`src/rtl/soc_bus_fabric.sv`:
```
// soc_bus_fabric: page-decoded request/ready bridge from the MIPS data port to
// NSLV memory-mapped slaves. Each access runs IDLE -> ACCESS -> RESP. Slaves may
// stretch ACCESS with wait states, and a timeout aborts unmapped or hung slaves.
// Responses (m_ready/m_err/m_rdata) are presented one cycle after RESP.
// Optional feature macro: BUSFAB_PERF_EN builds the perf_xfers/perf_waits
// saturating counters. Without it both ports are tied to zero.
module soc_bus_fabric #(
   parameter int                   NSLV      = 4,
   parameter int                   DW        = 32,
   parameter int                   AW        = 32,
   parameter int                   DEC_LO    = 8,
   parameter int                   PW        = 4,
   parameter logic [NSLV*PW-1:0]   SLV_PAGES = {4'h9, 4'h8, 4'h1, 4'h0},
   parameter int                   TIMEOUT   = 15
) (
   input  logic                 clk,
   input  logic                 rst,
   input  logic                 m_req,
   input  logic                 m_we,
   input  logic [AW-1:0]        m_addr,
   input  logic [DW-1:0]        m_wdata,
   output logic [DW-1:0]        m_rdata,
   output logic                 m_ready,
   output logic                 m_err,
   output logic [NSLV-1:0]      s_sel,
   output logic                 s_we,
   output logic [AW-1:0]        s_addr,
   output logic [DW-1:0]        s_wdata,
   input  logic [NSLV*DW-1:0]   s_rdata,
   input  logic [NSLV-1:0]      s_ready,
   output logic                 err_sticky,
   output logic [15:0]          perf_xfers,
   output logic [15:0]          perf_waits
);

   typedef enum logic [1:0] {
      ST_IDLE   = 2'd0,
      ST_ACCESS = 2'd1,
      ST_RESP   = 2'd2
   } state_t;

   localparam logic [7:0] TO_LIM = 8'(TIMEOUT);

   state_t            state_q, state_d;
   logic [NSLV-1:0]   sel_q, sel_d;
   logic              swe_q, swe_d;
   logic [AW-1:0]     addr_q, addr_d;
   logic [DW-1:0]     wdata_q, wdata_d;
   logic [7:0]        wait_q, wait_d;
   logic              resp_err_q, resp_err_d;
   logic [DW-1:0]     resp_data_q, resp_data_d;
   logic              sticky_q, sticky_d;
   logic              mready_q;
   logic              merr_q;
   logic [DW-1:0]     mrdata_q;

   logic [PW-1:0]     page_s;
   logic [NSLV-1:0]   match_s;
   logic [NSLV-1:0]   onehot_s;
   logic              hit_s;
   logic              rdy_s;
   logic [DW-1:0]     rdata_sel_s;

   assign page_s = m_addr[DEC_LO +: PW];

   // Page decode; isolating the lowest set match bit makes the lowest index win.
   always_comb begin
      match_s = '0;
      for (int i = 0; i < NSLV; i++) begin
         match_s[i] = (page_s == SLV_PAGES[i*PW +: PW]);
      end
      onehot_s = match_s & (~match_s + NSLV'(1));
      hit_s    = |match_s;
   end

   // Ready and read data of the selected slave only; other slaves are masked off.
   always_comb begin
      rdy_s       = |(s_ready & sel_q);
      rdata_sel_s = '0;
      for (int i = 0; i < NSLV; i++) begin
         rdata_sel_s = rdata_sel_s | ({DW{sel_q[i]}} & s_rdata[i*DW +: DW]);
      end
   end

   // Next-state and latched transaction fields.
   always_comb begin
      state_d     = state_q;
      sel_d       = sel_q;
      swe_d       = swe_q;
      addr_d      = addr_q;
      wdata_d     = wdata_q;
      wait_d      = wait_q;
      resp_err_d  = resp_err_q;
      resp_data_d = resp_data_q;
      sticky_d    = sticky_q;
      case (state_q)
         ST_IDLE: begin
            if (m_req) begin
               addr_d  = m_addr;
               wdata_d = m_wdata;
               if (hit_s) begin
                  sel_d   = onehot_s;
                  swe_d   = m_we;
                  wait_d  = 8'd0;
                  state_d = ST_ACCESS;
               end else begin
                  resp_err_d  = 1'b1;
                  resp_data_d = '0;
                  sticky_d    = 1'b1;
                  state_d     = ST_RESP;
               end
            end else begin
               state_d = ST_IDLE;
            end
         end
         ST_ACCESS: begin
            if (rdy_s) begin
               resp_data_d = rdata_sel_s;
               resp_err_d  = 1'b0;
               sel_d       = '0;
               swe_d       = 1'b0;
               state_d     = ST_RESP;
            end else if ((wait_q + 8'd1) == TO_LIM) begin
               wait_d      = wait_q + 8'd1;
               resp_data_d = '0;
               resp_err_d  = 1'b1;
               sticky_d    = 1'b1;
               sel_d       = '0;
               swe_d       = 1'b0;
               state_d     = ST_RESP;
            end else begin
               wait_d = wait_q + 8'd1;
            end
         end
         ST_RESP: begin
            state_d = ST_IDLE;
         end
         default: begin
            sel_d   = '0;
            swe_d   = 1'b0;
            state_d = ST_IDLE;
         end
      endcase
   end

   // FSM and transaction registers.
   always_ff @(posedge clk or negedge rst) begin
      if (!rst) begin
         state_q     <= ST_IDLE;
         sel_q       <= '0;
         swe_q       <= 1'b0;
         addr_q      <= '0;
         wdata_q     <= '0;
         wait_q      <= 8'd0;
         resp_err_q  <= 1'b0;
         resp_data_q <= '0;
         sticky_q    <= 1'b0;
      end else begin
         state_q     <= state_d;
         sel_q       <= sel_d;
         swe_q       <= swe_d;
         addr_q      <= addr_d;
         wdata_q     <= wdata_d;
         wait_q      <= wait_d;
         resp_err_q  <= resp_err_d;
         resp_data_q <= resp_data_d;
         sticky_q    <= sticky_d;
      end
   end

   // Master response registers: loaded from the RESP cycle, pulse for one cycle.
   always_ff @(posedge clk or negedge rst) begin
      if (!rst) begin
         mready_q <= 1'b0;
         merr_q   <= 1'b0;
         mrdata_q <= '0;
      end else begin
         mready_q <= (state_q == ST_RESP);
         if (state_q == ST_RESP) begin
            merr_q   <= resp_err_q;
            mrdata_q <= resp_data_q;
         end else begin
            merr_q   <= 1'b0;
            mrdata_q <= mrdata_q;
         end
      end
   end

`ifdef BUSFAB_PERF_EN
   logic [15:0] xfers_q;
   logic [15:0] waits_q;

   // Saturating counters of completions and ACCESS wait cycles.
   always_ff @(posedge clk or negedge rst) begin
      if (!rst) begin
         xfers_q <= 16'h0000;
         waits_q <= 16'h0000;
      end else begin
         if ((state_q == ST_RESP) && (xfers_q != 16'hFFFF)) begin
            xfers_q <= xfers_q + 16'd1;
         end else begin
            xfers_q <= xfers_q;
         end
         if ((state_q == ST_ACCESS) && !rdy_s && (waits_q != 16'hFFFF)) begin
            waits_q <= waits_q + 16'd1;
         end else begin
            waits_q <= waits_q;
         end
      end
   end

   assign perf_xfers = xfers_q;
   assign perf_waits = waits_q;
`else
   assign perf_xfers = 16'h0000;
   assign perf_waits = 16'h0000;
`endif

   assign s_sel      = sel_q;
   assign s_we       = swe_q;
   assign s_addr     = addr_q;
   assign s_wdata    = wdata_q;
   assign m_ready    = mready_q;
   assign m_err      = merr_q;
   assign m_rdata    = mrdata_q;
   assign err_sticky = sticky_q;

endmodule

```
`config.mk`:
```
export PLATFORM = asap7
export DESIGN_NAME = soc_bus_fabric
export DESIGN_NICKNAME = d
export VERILOG_FILES = /design/src/rtl/soc_bus_fabric.sv
export SDC_FILE = /design/constraint.sdc
export NUM_CORES = 1
export LEC_CHECK = 0
export BUFFER_PORTS_ARGS = -buffer_cell BUFx4_ASAP7_75t_R
export CORE_AREA = 1 1 15.7 30.5
export CORNER = TC
export DETAILED_ROUTE_END_ITERATION = 12
export DIE_AREA = 0 0 16.7 31.5
export PLACE_DENSITY = 0.56
export RECOVER_POWER = 25
export SYNTH_ARGS = -nofsm -noshare
export SYNTH_HDL_FRONTEND = slang
export SYNTH_SLANG_ARGS = --single-unit
```
`constraint.sdc`:
```
# times in ps, capacitances in fF
create_clock -name clk -period 240 [get_ports clk]
set_input_delay 36 -clock clk [delete_from_list [all_inputs] [get_ports clk]]
set_output_delay 36 -clock clk [all_outputs]
set_load 0.5 [all_outputs]
```
`asap7_excerpts/config.mk`:
```
# Excerpt of asap7/config.mk
# A value set with ?= is a default, which the design's own settings replace.
export DONT_USE_CELLS          = *x1p*_ASAP7* *xp*_ASAP7*
export DONT_USE_CELLS          += SDF* ICG*
export PLACE_DENSITY ?= 0.60
export MIN_ROUTING_LAYER       ?= M2
export MIN_CLK_ROUTING_LAYER   ?= M4
export MAX_ROUTING_LAYER       ?= M7
```
`asap7_excerpts/tech.lef`:
```
# Excerpt of asap7/lef/asap7_tech_1x_201209.lef
LAYER M2
  TYPE ROUTING ;
  DIRECTION HORIZONTAL ;
  WIDTH 0.018 ;
  PITCH 0.045 0.036 ;
END M2
LAYER M3
  TYPE ROUTING ;
  DIRECTION VERTICAL ;
  PITCH 0.036 ;
  WIDTH 0.018 ;
END M3
LAYER M4
  TYPE ROUTING ;
  DIRECTION HORIZONTAL ;
  PITCH 0.048 ;
  WIDTH 0.024 ;
END M4
LAYER M5
  TYPE ROUTING ;
  DIRECTION VERTICAL ;
  PITCH 0.048 ;
  WIDTH 0.024 ;
END M5
LAYER M6
  TYPE ROUTING ;
  DIRECTION HORIZONTAL ;
  PITCH 0.064 ;
  WIDTH 0.032 ;
END M6
LAYER M7
  TYPE ROUTING ;
  DIRECTION VERTICAL ;
  PITCH 0.064 ;
  WIDTH 0.032 ;
  TYPE ROUTING ;
  DIRECTION VERTICAL ;
END M7
# Excerpt of asap7/lef/asap7sc7p5t_28_R_1x_220121a.lef
SITE asap7sc7p5t
  CLASS CORE ;
  SIZE 0.054 BY 0.270 ;
END asap7sc7p5t
```
`asap7_excerpts/setRC.tcl`:
```
# Excerpt of asap7/setRC.tcl
# kohm/um and fF/um, for estimates until the routed wires are extracted.
set_layer_rc -layer M2 -resistance 4.62311E-02 -capacitance 1.84542E-01
set_layer_rc -layer M3 -resistance 3.63251E-02 -capacitance 1.53955E-01
set_layer_rc -layer M4 -resistance 2.03083E-02 -capacitance 1.89434E-01
set_layer_rc -layer M5 -resistance 1.93005E-02 -capacitance 1.71593E-01
set_layer_rc -layer M6 -resistance 1.18619E-02 -capacitance 1.76146E-01
set_layer_rc -layer M7 -resistance 1.25311E-02 -capacitance 1.47030E-01
set_wire_rc -signal -resistance 3.23151E-02 -capacitance 1.73323E-01
set_wire_rc -clock -resistance 5.13971E-02 -capacitance 1.44549E-01
```
`asap7_excerpts/cells.lib`:
```
/* An excerpt, not the whole library; the values are those that the flow read. It holds, for a
   selection of cell families, the type with the most total area after synthesis of the first run.
   Some cells of the worst setup path after synthesis of the first run are included. Some of that
   path's arcs have their delay table, with only the index points near the path's slews and loads.
   The other tables are samples, cut to their first index points. All files have the units and
   conditions of the first. Everything else is left out. */
/* asap7/lib/NLDM/asap7sc7p5t_AO_RVT_TT_nldm_211120.lib.gz */
library (asap7sc7p5t_AO_RVT_TT_nldm_211120) {
  delay_model : table_lookup;
  capacitive_load_unit (1,ff);
  leakage_power_unit : "1pW";
  time_unit : "1ps";
  voltage_unit : "1V";
  input_threshold_pct_fall : 50;
  input_threshold_pct_rise : 50;
  nom_temperature : 25;
  nom_voltage : 0.7;
  output_threshold_pct_fall : 50;
  output_threshold_pct_rise : 50;
  slew_lower_threshold_pct_fall : 10;
  slew_lower_threshold_pct_rise : 10;
  slew_upper_threshold_pct_fall : 90;
  slew_upper_threshold_pct_rise : 90;
  operating_conditions (PVT_0P7V_25C) {
    process : 1;
    temperature : 25;
    voltage : 0.7;
  }
  cell (AO21x1_ASAP7_75t_R) {
    area : 0.08748;
    leakage_power () {
      value : 121.333;
    }
    pin (Y) {
      direction : output;
      function : "(A1 * A2) + (B)";
    }
    pin (A1) {
      direction : input;
      capacitance : 0.556025;
    }
    pin (A2) {
      direction : input;
      capacitance : 0.57002;
    }
    pin (B) {
      direction : input;
      capacitance : 0.570737;
    }
  }
}
/* asap7/lib/NLDM/asap7sc7p5t_INVBUF_RVT_TT_nldm_220122.lib.gz */
library (asap7sc7p5t_INVBUF_RVT_TT_nldm_211120) {
  lu_table_template (delay_template_7x7_x1) {
    variable_1 : input_net_transition;
    variable_2 : total_output_net_capacitance;
  }
  cell (BUFx12f_ASAP7_75t_R) {
    area : 0.26244;
    pin (Y) {
      direction : output;
      function : "A";
      timing () {
        related_pin : "A";
        timing_sense : positive_unate;
        timing_type : combinational;
        cell_fall (delay_template_7x7_x1) {
          index_1 ("10, 20");
          index_2 ("5.76, 11.52");
          values ( \
            "18.1214, 20.4883", \
            "21.6225, 23.9807" \
          );
        }
      }
    }
    pin (A) {
      direction : input;
      capacitance : 2.34288;
    }
  }
}
/* asap7/lib/NLDM/asap7sc7p5t_OA_RVT_TT_nldm_211120.lib.gz */
library (asap7sc7p5t_OA_RVT_TT_nldm_211120) {
  lu_table_template (delay_template_7x7_x1) {
    variable_1 : input_net_transition;
    variable_2 : total_output_net_capacitance;
  }
  cell (OAI21x1_ASAP7_75t_R) {
    area : 0.11664;
    pin (Y) {
      direction : output;
      function : "(!A1 * !A2) + (!B)";
      timing () {
        related_pin : "A2";
        timing_sense : negative_unate;
        timing_type : combinational;
        cell_rise (delay_template_7x7_x1) {
          index_1 ("10, 20, 40");
          index_2 ("0.72, 1.44");
          values ( \
            "11.6909, 14.5349", \
            "14.1583, 17.2087", \
            "17.7709, 21.4119" \
          );
        }
      }
    }
    pin (A1) {
      direction : input;
      capacitance : 1.1124;
    }
    pin (A2) {
      direction : input;
      capacitance : 0.952497;
    }
    pin (B) {
      direction : input;
      capacitance : 1.25069;
    }
  }
}
/* asap7/lib/NLDM/asap7sc7p5t_SEQ_RVT_TT_nldm_220123.lib */
library (asap7sc7p5t_SEQ_RVT_TT_nldm_220123) {
  lu_table_template (delay_template_7x7) {
    variable_1 : input_net_transition;
    variable_2 : total_output_net_capacitance;
  }
  power_lut_template (passive_power_template_7x1) {
    variable_1 : input_transition_time;
  }
  cell (DFFASRHQNx1_ASAP7_75t_R) {
    area : 0.37908;
    leakage_power () {
      value : 288.555;
    }
    pin (QN) {
      direction : output;
      function : "IQN";
      timing () {
        related_pin : "CLK";
        timing_sense : non_unate;
        timing_type : rising_edge;
        cell_fall (delay_template_7x7) {
          index_1 ("5, 10");
          index_2 ("2.88, 5.76");
          values ( \
            "67.2161, 80.6453", \
            "68.9454, 82.3745" \
          );
        }
      }
    }
    pin (CLK) {
      direction : input;
      capacitance : 0.462899;
      internal_power () {
        when : "(!D * !RESETN * !SETN * !QN)";
        rise_power (passive_power_template_7x1) {
          index_1 ("5, 10");
          values ( \
            "0.267014, 0.264108" \
          );
        }
      }
    }
    pin (D) {
      direction : input;
      capacitance : 0.561679;
    }
    pin (RESETN) {
      direction : input;
      capacitance : 0.73979;
    }
    pin (SETN) {
      direction : input;
      capacitance : 1.07945;
    }
    ff (IQN,IQNN) {
      clear : "!SETN";
      clocked_on : "CLK";
      next_state : "!D";
      preset : "!RESETN";
    }
  }
}
/* asap7/lib/NLDM/asap7sc7p5t_SIMPLE_RVT_TT_nldm_211120.lib.gz */
library (asap7sc7p5t_SIMPLE_RVT_TT_nldm_211120) {
  lu_table_template (delay_template_7x7_x1) {
    variable_1 : input_net_transition;
    variable_2 : total_output_net_capacitance;
  }
  cell (AND2x2_ASAP7_75t_R) {
    area : 0.08748;
    leakage_power () {
      value : 149.786;
    }
    pin (Y) {
      direction : output;
      function : "(A * B)";
    }
    pin (A) {
      direction : input;
      capacitance : 0.483326;
    }
    pin (B) {
      direction : input;
      capacitance : 0.526322;
    }
  }
  cell (AND3x1_ASAP7_75t_R) {
    area : 0.08748;
    pin (Y) {
      direction : output;
      function : "(A * B * C)";
      timing () {
        related_pin : "B";
        timing_sense : positive_unate;
        timing_type : combinational;
        cell_fall (delay_template_7x7_x1) {
          index_1 ("40, 80");
          index_2 ("0.72, 1.44");
          values ( \
            "24.8667, 27.6454", \
            "31.8246, 34.7575" \
          );
        }
      }
    }
    pin (A) {
      direction : input;
      capacitance : 0.589755;
    }
    pin (B) {
      direction : input;
      capacitance : 0.553015;
    }
    pin (C) {
      direction : input;
      capacitance : 0.55229;
    }
  }
  cell (AND5x1_ASAP7_75t_R) {
    area : 0.11664;
    pin (Y) {
      direction : output;
      function : "(A * B * C * D * E)";
      timing () {
        related_pin : "E";
        timing_sense : positive_unate;
        timing_type : combinational;
        cell_fall (delay_template_7x7_x1) {
          index_1 ("5, 10");
          index_2 ("5.76, 11.52");
          values ( \
            "39.6368, 58.5411", \
            "41.3717, 60.2932" \
          );
        }
      }
    }
    pin (A) {
      direction : input;
      capacitance : 0.515454;
    }
    pin (B) {
      direction : input;
      capacitance : 0.467662;
    }
    pin (C) {
      direction : input;
      capacitance : 0.466734;
    }
    pin (D) {
      direction : input;
      capacitance : 0.468173;
    }
    pin (E) {
      direction : input;
      capacitance : 0.505024;
    }
  }
  cell (NAND2x1_ASAP7_75t_R) {
    area : 0.08748;
    leakage_power () {
      value : 91.2355;
    }
    pin (Y) {
      direction : output;
      function : "(!A) + (!B)";
    }
    pin (A) {
      direction : input;
      capacitance : 0.990183;
    }
    pin (B) {
      direction : input;
      capacitance : 0.990331;
    }
  }
  cell (OR4x2_ASAP7_75t_R) {
    area : 0.11664;
    pin (Y) {
      direction : output;
      function : "(A) + (B) + (C) + (D)";
      timing () {
        related_pin : "D";
        timing_sense : positive_unate;
        timing_type : combinational;
        cell_fall (delay_template_7x7_x1) {
          index_1 ("10, 20");
          index_2 ("2.88, 5.76, 11.52");
          values ( \
            "51.2015, 58.6112, 70.5957", \
            "53.0483, 60.4721, 72.4576" \
          );
        }
      }
    }
    pin (A) {
      direction : input;
      capacitance : 0.594252;
    }
    pin (B) {
      direction : input;
      capacitance : 0.551577;
    }
    pin (C) {
      direction : input;
      capacitance : 0.548324;
    }
    pin (D) {
      direction : input;
      capacitance : 0.565738;
    }
  }
}
```
After elaboration in Yosys (flattened, before gate mapping)
Index checks and enable logic that the tools add are counted.
W data, S select, Z words.

word-level totals
  output and inout bits = 136
  register bits = 147

cells by class
  add/subtract/negate cells = 2
  bitwise logic cells = 11
  equal/unequal tests = 12
  multiplexer cells = 32
  reductions and logical operators = 10

operator list
  operator               count
  $and A32 B32 Y32       4
  $mux W32               4
  $or A32 B32 Y32        3
  $pmux W32 S2           1
  $mux W8                3
  $mux W4                4
  $pmux W8 S2            1
  $pmux W4 S3            1
  $reduce_and A4 Y1      3
  $mux W1                10
  $ne A2 B2 Y1 const B   5
  $add A8 B1 Y8 const B  1
  $and A4 B4 Y4          2
  $eq A4 B4 Y1 const B   2
  $eq A8 B4 Y1 const B   1
  $mux W2                4
  $reduce_or A4 Y1       2
  $reduce_and A5 Y1      1
  $add A4 B1 Y4 const B  1
  $eq A4 B1 Y1 const B   1
  $logic_not A4 Y1       1
  $not A4 Y4             1
  $pmux W1 S2            2
  $pmux W2 S2            1
  other kinds (8)        8

Longest topological paths before layout
Gate-level depths: netlist of the first run.

  depth after elaboration = 7
  gate-level depth with buffers = 7
  mapped depth without buffers = 5

Worst setup path before layout of the first run
OpenSTA, ideal clock, no wires.

  path kind = flip-flop to flip-flop
  from = reg wait_q[6]
  to = reg resp_data_q[10]
  arrival = 245.2 ps
  library setup time = 27.5 ps
  cell stages (with the launch flop) = 7
  data required time = 212.5 ps
  path buffers = 1
  slack = -32.8 ps
  cell sequence = DFFASRHQNx1 > AND3x1 > AND5x1 > OR4x2 > AND2x6 > BUFx12f > OAI21x1

between the ends
  cells in the longest elaborated chain, start to end = 4

ends and longest elaborated chain
  item                                RTL line  source
  start, declared                     49        logic [7:0] wait_q, wait_d;
  start signal, assigned              164       wait_q <= wait_d;
  $add A8 B1 Y8                       123       end else if ((wait_q + 8'd1) == TO_LIM) begin
  $eq A8 B4 Y1                        123
  $ne A3 B3 Y1 (no source line)       -
  $reduce_and A4 Y1 (no source line)  -
  end signal, assigned                166       resp_data_q <= resp_data_d;
  end, declared                       51        logic [DW-1:0] resp_data_q, resp_data_d;

No other way between the ends.
A chain may end at the register's enable or synchronous reset.

Worst setup path after layout of the first run
  from = reg wait_q[6]
  to = reg resp_data_q[31]

The elaborated chain is that of the path after synthesis.

Use of the excerpt's cells after synthesis of the first run
cells by type
  cell              count  area (um2)
  DFFASRHQNx1       147    55.725
  AND2x2            66     5.774
  NAND2x1           66     5.774
  AO21x1            64     5.599
  OAI21x1           45     5.249
  BUFx12f           3      0.787
  AND3x1            6      0.525
  AND5x1            1      0.117
  OR4x2             1      0.117
  other types (22)  321    26.506
  all cells         720    106.172

Slew, load and delay along the worst setup path after synthesis of the first run
OpenSTA, ideal clock, no wires.

start of the path
  path kind = flip-flop to flip-flop
  clock arrival at the launching flip-flop = 0.0 ps

arc by arc
  cell         arc        edge in and out  input slew (ps)  output load (fF)  cell delay (ps)
  DFFASRHQNx1  CLK -> QN  rise -> fall     0.0              3.94              70.4
  AND3x1       B -> Y     fall -> fall     44.9             0.49              24.8
  AND5x1       E -> Y     fall -> fall     7.9              2.06              28.5
  OR4x2        D -> Y     fall -> fall     18.1             3.20              53.5
  AND2x6       A -> Y     fall -> fall     23.8             9.88              34.3
  BUFx12f      A -> Y     fall -> fall     17.8             9.52              22.4
  OAI21x1      A2 -> Y    fall -> rise     11.0             0.56              11.3

at the end point
  arrival = 245.2 ps
  data required time = 212.5 ps
  slack = -32.8 ps

==> results of run 1 <==
[worst max-delay path by stage]
stage                   start               to  slack (ps)
floorplan           wait_q[6]  resp_data_q[10]         -28
detailed placement  wait_q[2]  resp_data_q[25]         -11
finish              wait_q[6]  resp_data_q[31]          -8
CTS                 wait_q[2]  resp_data_q[31]          -8
global route        wait_q[2]  resp_data_q[30]         -15
global placement    wait_q[6]  resp_data_q[25]          -9
[routing by layer]
metal / vias up / wire (um) / GRT usage, %
M1: 3315 / - / -
M2: 4694 / 1164 / 14.17
M3: 477 / 1627 / 15.12
M4: 150 / 264 / 2.898
M5: 0 / 210 / 3.689
M6: 0 / 0 / 0
M7: - / 0 / 0
[cell usage after synthesis, types with 5 or more instances]
library cell  number
AO32x1             5
AO21x1            64
NAND2x1           66
BUFx2             71
AO221x1           32
AND2x2            66
AND3x1             6
OR2x2              5
OAI21x1           45
INVx1            112
DFFASRHQNx1      147
OA21x2            39
AO22x1            32
[through the flow]
step	instances	hold slack, ps	power (mW)
floorplan	897	14.84	2.285
global placement	1392	51.42	2.992
detailed placement	1392	51.65	2.997
CTS	1512	0.005461	4.042
global route	1527	0.4880	4.288
finish	1527	4.685	4.118
[flip-flops by register name (all words and copies together), names as in the netlist]
register,count
wait_q,8
m_err,1
m_ready,1
s_wdata,32
s_we,1
state_q,2
m_rdata,32
resp_err_q,1
err_sticky,1
resp_data_q,32
s_addr,32
s_sel,4
[what timing repair did]
action / in CTS / in global routing
resized for setup: 51 / 19
pin swaps: 11 / 13
hold buffers: 67 / 0
setup buffers: 16 / 9
setup endpoints to repair: 140 / 144
gates cloned: 5 / 7
endpoints found under the hold margin: 82 / 0
[final cells by class]
type                            count  area (um^2)
Clock buffer                       19        5.584
Clock inverter                     13        1.662
Fill cell                        2081        256.8
Inverter                          116        5.161
Multi-Input combinational cell    383        40.49
Sequential cell                   147        55.72
Tap cell                          216        6.299
Tie cell                          179        7.829
Timing Repair Buffer              454        47.17
[cells by family after synthesis]
group / after synthesis / synth area share (%)
AOI/OAI and AO/OA: 223 / 23.63
DFF: 147 / 52.49
other: 2 / 0.08239
xor gates and xnor gates: 1 / 0.1511
buffers and inverters: 190 / 10.45
and+or+nand+nor: 157 / 13.20
[critical path, cell delays in order, from the launching register on]
cell	delay (ps)
DFFASRHQNx1	61
AND3x1	22
AND5x1	23
OR4x2	53
AND2x6	36
OAI21x1	19
[power by group through the flow]
stage	Clock (mW)	Combinational, mW	Sequential, mW
2_1_floorplan	0	1.11	1.17
3_3_place_gp	0	1.82	1.17
3_5_place_dp	0	1.82	1.18
4_1_cts	0.890	1.99	1.16
5_1_grt	0.913	2.20	1.17
6_report	0.875	2.08	1.16
==> run summary, run 1 <==
CTS tree = built
Starting density of the core = 24.88%
Hold Crit Endpoint = s_addr[10]
FMAX = 4039 MHz
Required time of the worst setup path = 295 ps
P_int = 2.790 mW
Pwr/cell area = 24230 nW/um^2
Most frequent cells in the layout = 302 x BUFx4, 147 x DFFASRHQNx1, 147 x TIEHIx1, 110 x INVx1, 76 x BUFx2
Number of synthesized register bits = 147
Sw Ratio = 32.23%
Rel. slew slack = 57.66%
Iteration-0 DRC Markers = 121
Crit Path Max Fanout = 17
First-pass GRT wire length = 4737 um
YS warnings = 1
Top cell type's share of synthesized area = 52.49%
Syn-to-layout area delta = 60.04%
Comb pwr share = 50.6%
Layout net count = 1498
WL per Instance = 2.139 um
R2R Path Start = wait_q[6]
DR vias = 8636
Final setup vio count = 38
Residual DRC count = 0
Row Count = 108
HPWL after DPL = 2364 um
Synth unique cells = 31
Max cap viols = 0
CP startpoint kind = flop
Clock Power Share = 21.2%
Ports = 336
Die height = 31.50 um
Part of the power in registers = 28.2%
Drt pass-1 iters = 3
Worst R2R Setup Slack = -8 ps
Hold depth = 3
Skew final = 7.179 ps
Setup tns final = -204.1 ps
Die area = 526.1 um^2
Number of global-route vias before repair = 8521
N_diodes = 0
Worst vdd ir = 0.007617 V
Final design utilization = 39.82%
Sw power = 1.327 mW
Placed cell area = 150.7 um^2
Outcome = complete, but fails checks
Fin crit period = 247.6 ps
Max clock buf depth = 2
RSZ-0062 raised after global routing = yes
Kind of critical path = flop to flop
Critical Path End Type = flop
Clock Sinks = 147
Area contributors post-synth = DFFASRHQNx1 52%, AND2x2 5.4%, NAND2x1 5.4%
H-Tree Depth = 4
Syn avg cell area = 0.1475 um^2
Port-buffer cells = 303
Placeable Area = 426.7 um^2
Root Driver = BUFx8
Pre-CTS WS = -11.17 ps
Static leakage = 141.3 nW
Vias/cell = 5.656
GP Congestion = 0.5431
Die X = 16.70 um
Failing checks = setup timing
R2R cell count = 5
Worst-margin pin slew = 135.5 ps
Synth Flop Type = DFFASRHQNx1
Total GRT Usage = 7.328%
Final worst-path cycle share = 103.2%
Pins Over Slew Limit = 0
Final Hold Viols = 0
Most common cell after layout, fill and taps aside = BUFx4
Largest net degree at the start of global routing = 65
Post-route cell area = 169.9 um^2
CTS clock-pin slew for the worst setup and hold paths = 13 ps
Worst Path Arrival = 302 ps
Total CTS buffers = 17
Area leader, netlist = DFFASRHQNx1
Share of cells above drive strength 1 = 47.67%
DRT antenna net count = 0
Cell area after synthesis = 106.2 um^2
Ys async rst share = 100.0%
Final wirelength = 3266 um
Gr ovfl total = 0
Worst skew pair latency = 80 ps
R2R Path End = resp_data_q[31]
Sequential fraction of the synthesis area = 52.49%
Synthesized instance count = 720
Final WS setup = -7.600 ps
Worst Hold Launch = m_addr[10]
HP Class = input pin to flop
(Power assumes the default switching activity.)
==> run 2: changes to the inputs <==
--- a/config.mk
+++ b/config.mk
@@ -5,7 +5,7 @@
 export SDC_FILE = /design/constraint.sdc
 export NUM_CORES = 1
 export LEC_CHECK = 0
-export BUFFER_PORTS_ARGS = -buffer_cell BUFx4_ASAP7_75t_R
+export BUFFER_PORTS_ARGS = -buffer_cell BUFx2_ASAP7_75t_R
 export CORE_AREA = 1 1 15.7 30.5
 export CORNER = TC
 export DETAILED_ROUTE_END_ITERATION = 12
==> run 2 against run 1 <==
The run still ends with setup timing unresolved. Largest cell class unchanged. Sequential power is essentially flat. Routed wire length shrank 3.1%. Hold slack lost 1.5 ps. Utilization shrank 2.0 points. Critical path depth grew 1. Global-route usage shrank 0.082 points. Clock skew shrank 0.49 ps. Sequential share of layout area grew 1.7 points. Setup slack lost 1.6 ps.
==> run summary, run 2 (synthesized netlist as in run 1, its figures left out) <==
RSZ-0062 raised after global routing = yes
Placeable Area = 426.7 um^2
CP startpoint kind = flop
Share of cells above drive strength 1 = 47.86%
CP top delay family = simple AND/OR/NAND/NOR gates
CP Cell Sequence = AND3x1, AND5x1, OR4x2, BUFx6f, OAI21x1, AO32x1
Cell count along the critical path = 6
Gr ovfl total = 0
Hold depth = 4
Clock Sinks = 147
Final design utilization = 37.86%
HPWL after DPL = 2346 um
Syn-to-layout area delta = 52.17%
H-Tree Depth = 4
Failing checks = setup timing
Post-route cell area = 161.6 um^2
Worst-margin pin slew = 111.3 ps
Worst skew pair latency = 80 ps
Largest net degree at the start of global routing = 65
CTS tree = built
Outcome = complete, but fails checks
Pins Over Slew Limit = 0
Starting density of the core = 24.88%
Ports = 336
Layout net count = 1519
N_diodes = 0
R2R Path End = s_sel[0]
Static leakage = 124.4 nW
Rel. slew slack = 65.21%
Critical Path End Type = flop
First-pass GRT wire length = 4704 um
HP Class = input pin to flop
Total GRT Usage = 7.246%
Fillers = 2037
CP peak stage delay = 60 ps
Skew final = 6.684 ps
Port-buffer cells = 303
Total CTS buffers = 17
Final WS setup = -9.188 ps
Slowest cell on crit path = DFFASRHQNx1
Die X = 16.70 um
R2R cell count = 6
Fin crit period = 249.2 ps
Final Non-Filler Cells = 1547
Most frequent cells in the layout = 406 x BUFx2, 147 x DFFASRHQNx1, 147 x TIEHIx1, 111 x INVx1, 65 x NAND2x1
Residual DRC count = 0
Final Hold Viols = 0
Row Count = 108
R2R Path Start = wait_q[6]
Vias/cell = 5.721
Max cap viols = 0
Final setup vio count = 44
Worst Path Buf+Inv = 1
DR vias = 8850
Hold Crit Endpoint = resp_data_q[21]
CTS clock-pin slew for the worst setup and hold paths = 13 ps
Kind of critical path = flop to flop
Worst R2R Setup Slack = -9 ps
Worst Path Arrival = 307 ps
Cells after DPL = 1391
GP Congestion = 0.5442
Die area = 526.1 um^2
Required time of the worst setup path = 297 ps
Max clock buf depth = 2
Crit Path Max Fanout = 5
Die height = 31.50 um
FMAX = 4013 MHz
Most common cell after layout, fill and taps aside = BUFx2
Final worst-path cycle share = 103.8%
Number of global-route vias before repair = 8698
DRT antenna net count = 0
Final wirelength = 3166 um
Drt pass-1 iters = 4
Root Driver = BUFx8
Pwr/cell area = 23840 nW/um^2
Worst vdd ir = 0.008017 V
WL per Instance = 2.047 um
Placed cell area = 142.1 um^2
Worst Hold Launch = s_rdata[21]
Iteration-0 DRC Markers = 192
run 2: changes by cell type in the layout (fill, tap and decap cells not counted), moves of 4 or more:
cell / previous run / this run
BUFx12f: 11 / 6
BUFx3: 40 / 36
BUFx4: 302 / 1
NAND2x1: 55 / 65
BUFx2: 76 / 406
NAND2x2: 12 / 2
run 2: how the worst max path moves through the flow:
| stage | start | to | slack (ps) |
|---|---|---|---|
| global placement | wait_q[6] | resp_data_q[25] | -10 |
| detailed placement | wait_q[7] | resp_data_q[29] | -14 |
| floorplan | wait_q[6] | resp_data_q[10] | -28 |
| CTS | wait_q[7] | s_sel[0] | -10 |
| finish | wait_q[6] | s_sel[0] | -9 |
| global route | wait_q[7] | resp_data_q[27] | -16 |
run 2: where the power goes:
group	switching [mW]	internal [mW]
combinational	0.845	0.979
clock	0.335	0.532
sequential	0.100	1.06
total	1.28	2.57
run 2: repair_timing:
item	in CTS	in global routing
hold buffers	100	0
setup endpoints to repair	109	104
setup buffers	17	4
hold endpoints to repair	113	0
pin swaps	12	14
gates cloned	3	2
gates resized for setup	38	15
run 2: per-stage QoR:
stage | hold WS, ps | setup slack, ps | total power, mW | TNS [ps]
after detailed placement | 55.62 | -13.62 | 2.818 | -443.8
after global routing | 0.5451 | -16.11 | 4.015 | -481.5
after CTS | 0.04480 | -10.18 | 3.844 | -198.4
final | 3.231 | -9.188 | 3.851 | -155.3
after floorplan | 14.84 | -28.32 | 2.285 | -851.3
after global placement | 54.91 | -9.965 | 2.806 | -340.9
run 2: layout make-up:
class	count	area [um^2]	share of cell area (%)
repair buffers	476	39.23	24.28
tie cells	179	7.829	4.846
clock buffers	21	5.861	3.628
clock inverters	10	1.487	0.9205
inverters	116	5.147	3.186
multi-input cells	382	39.98	24.75
well taps	216	6.299	3.899
flip-flops and latches	147	55.72	34.49
run 2: layer usage:
layer  track usage, %  vias to the layer above  wire length, um  part of all wire (%)
M5              3.403                        0              187                   5.9
M3              14.97                      555             1571                    50
M6                  0                        0                0                     0
M7                  0                        -                0                     0
M2              14.23                     4798             1113                    35
M4              2.839                      142              293                   9.3
M1                  -                     3355                -                     -
run 2: worst register-to-register path, delay by kind of cell (launching register included):
family,cells,stage delay [ps]
and+or+nand+nor,3,101
DFF,1,60
AOI/OAI and AO/OA,2,44
buffers and inverters,1,24
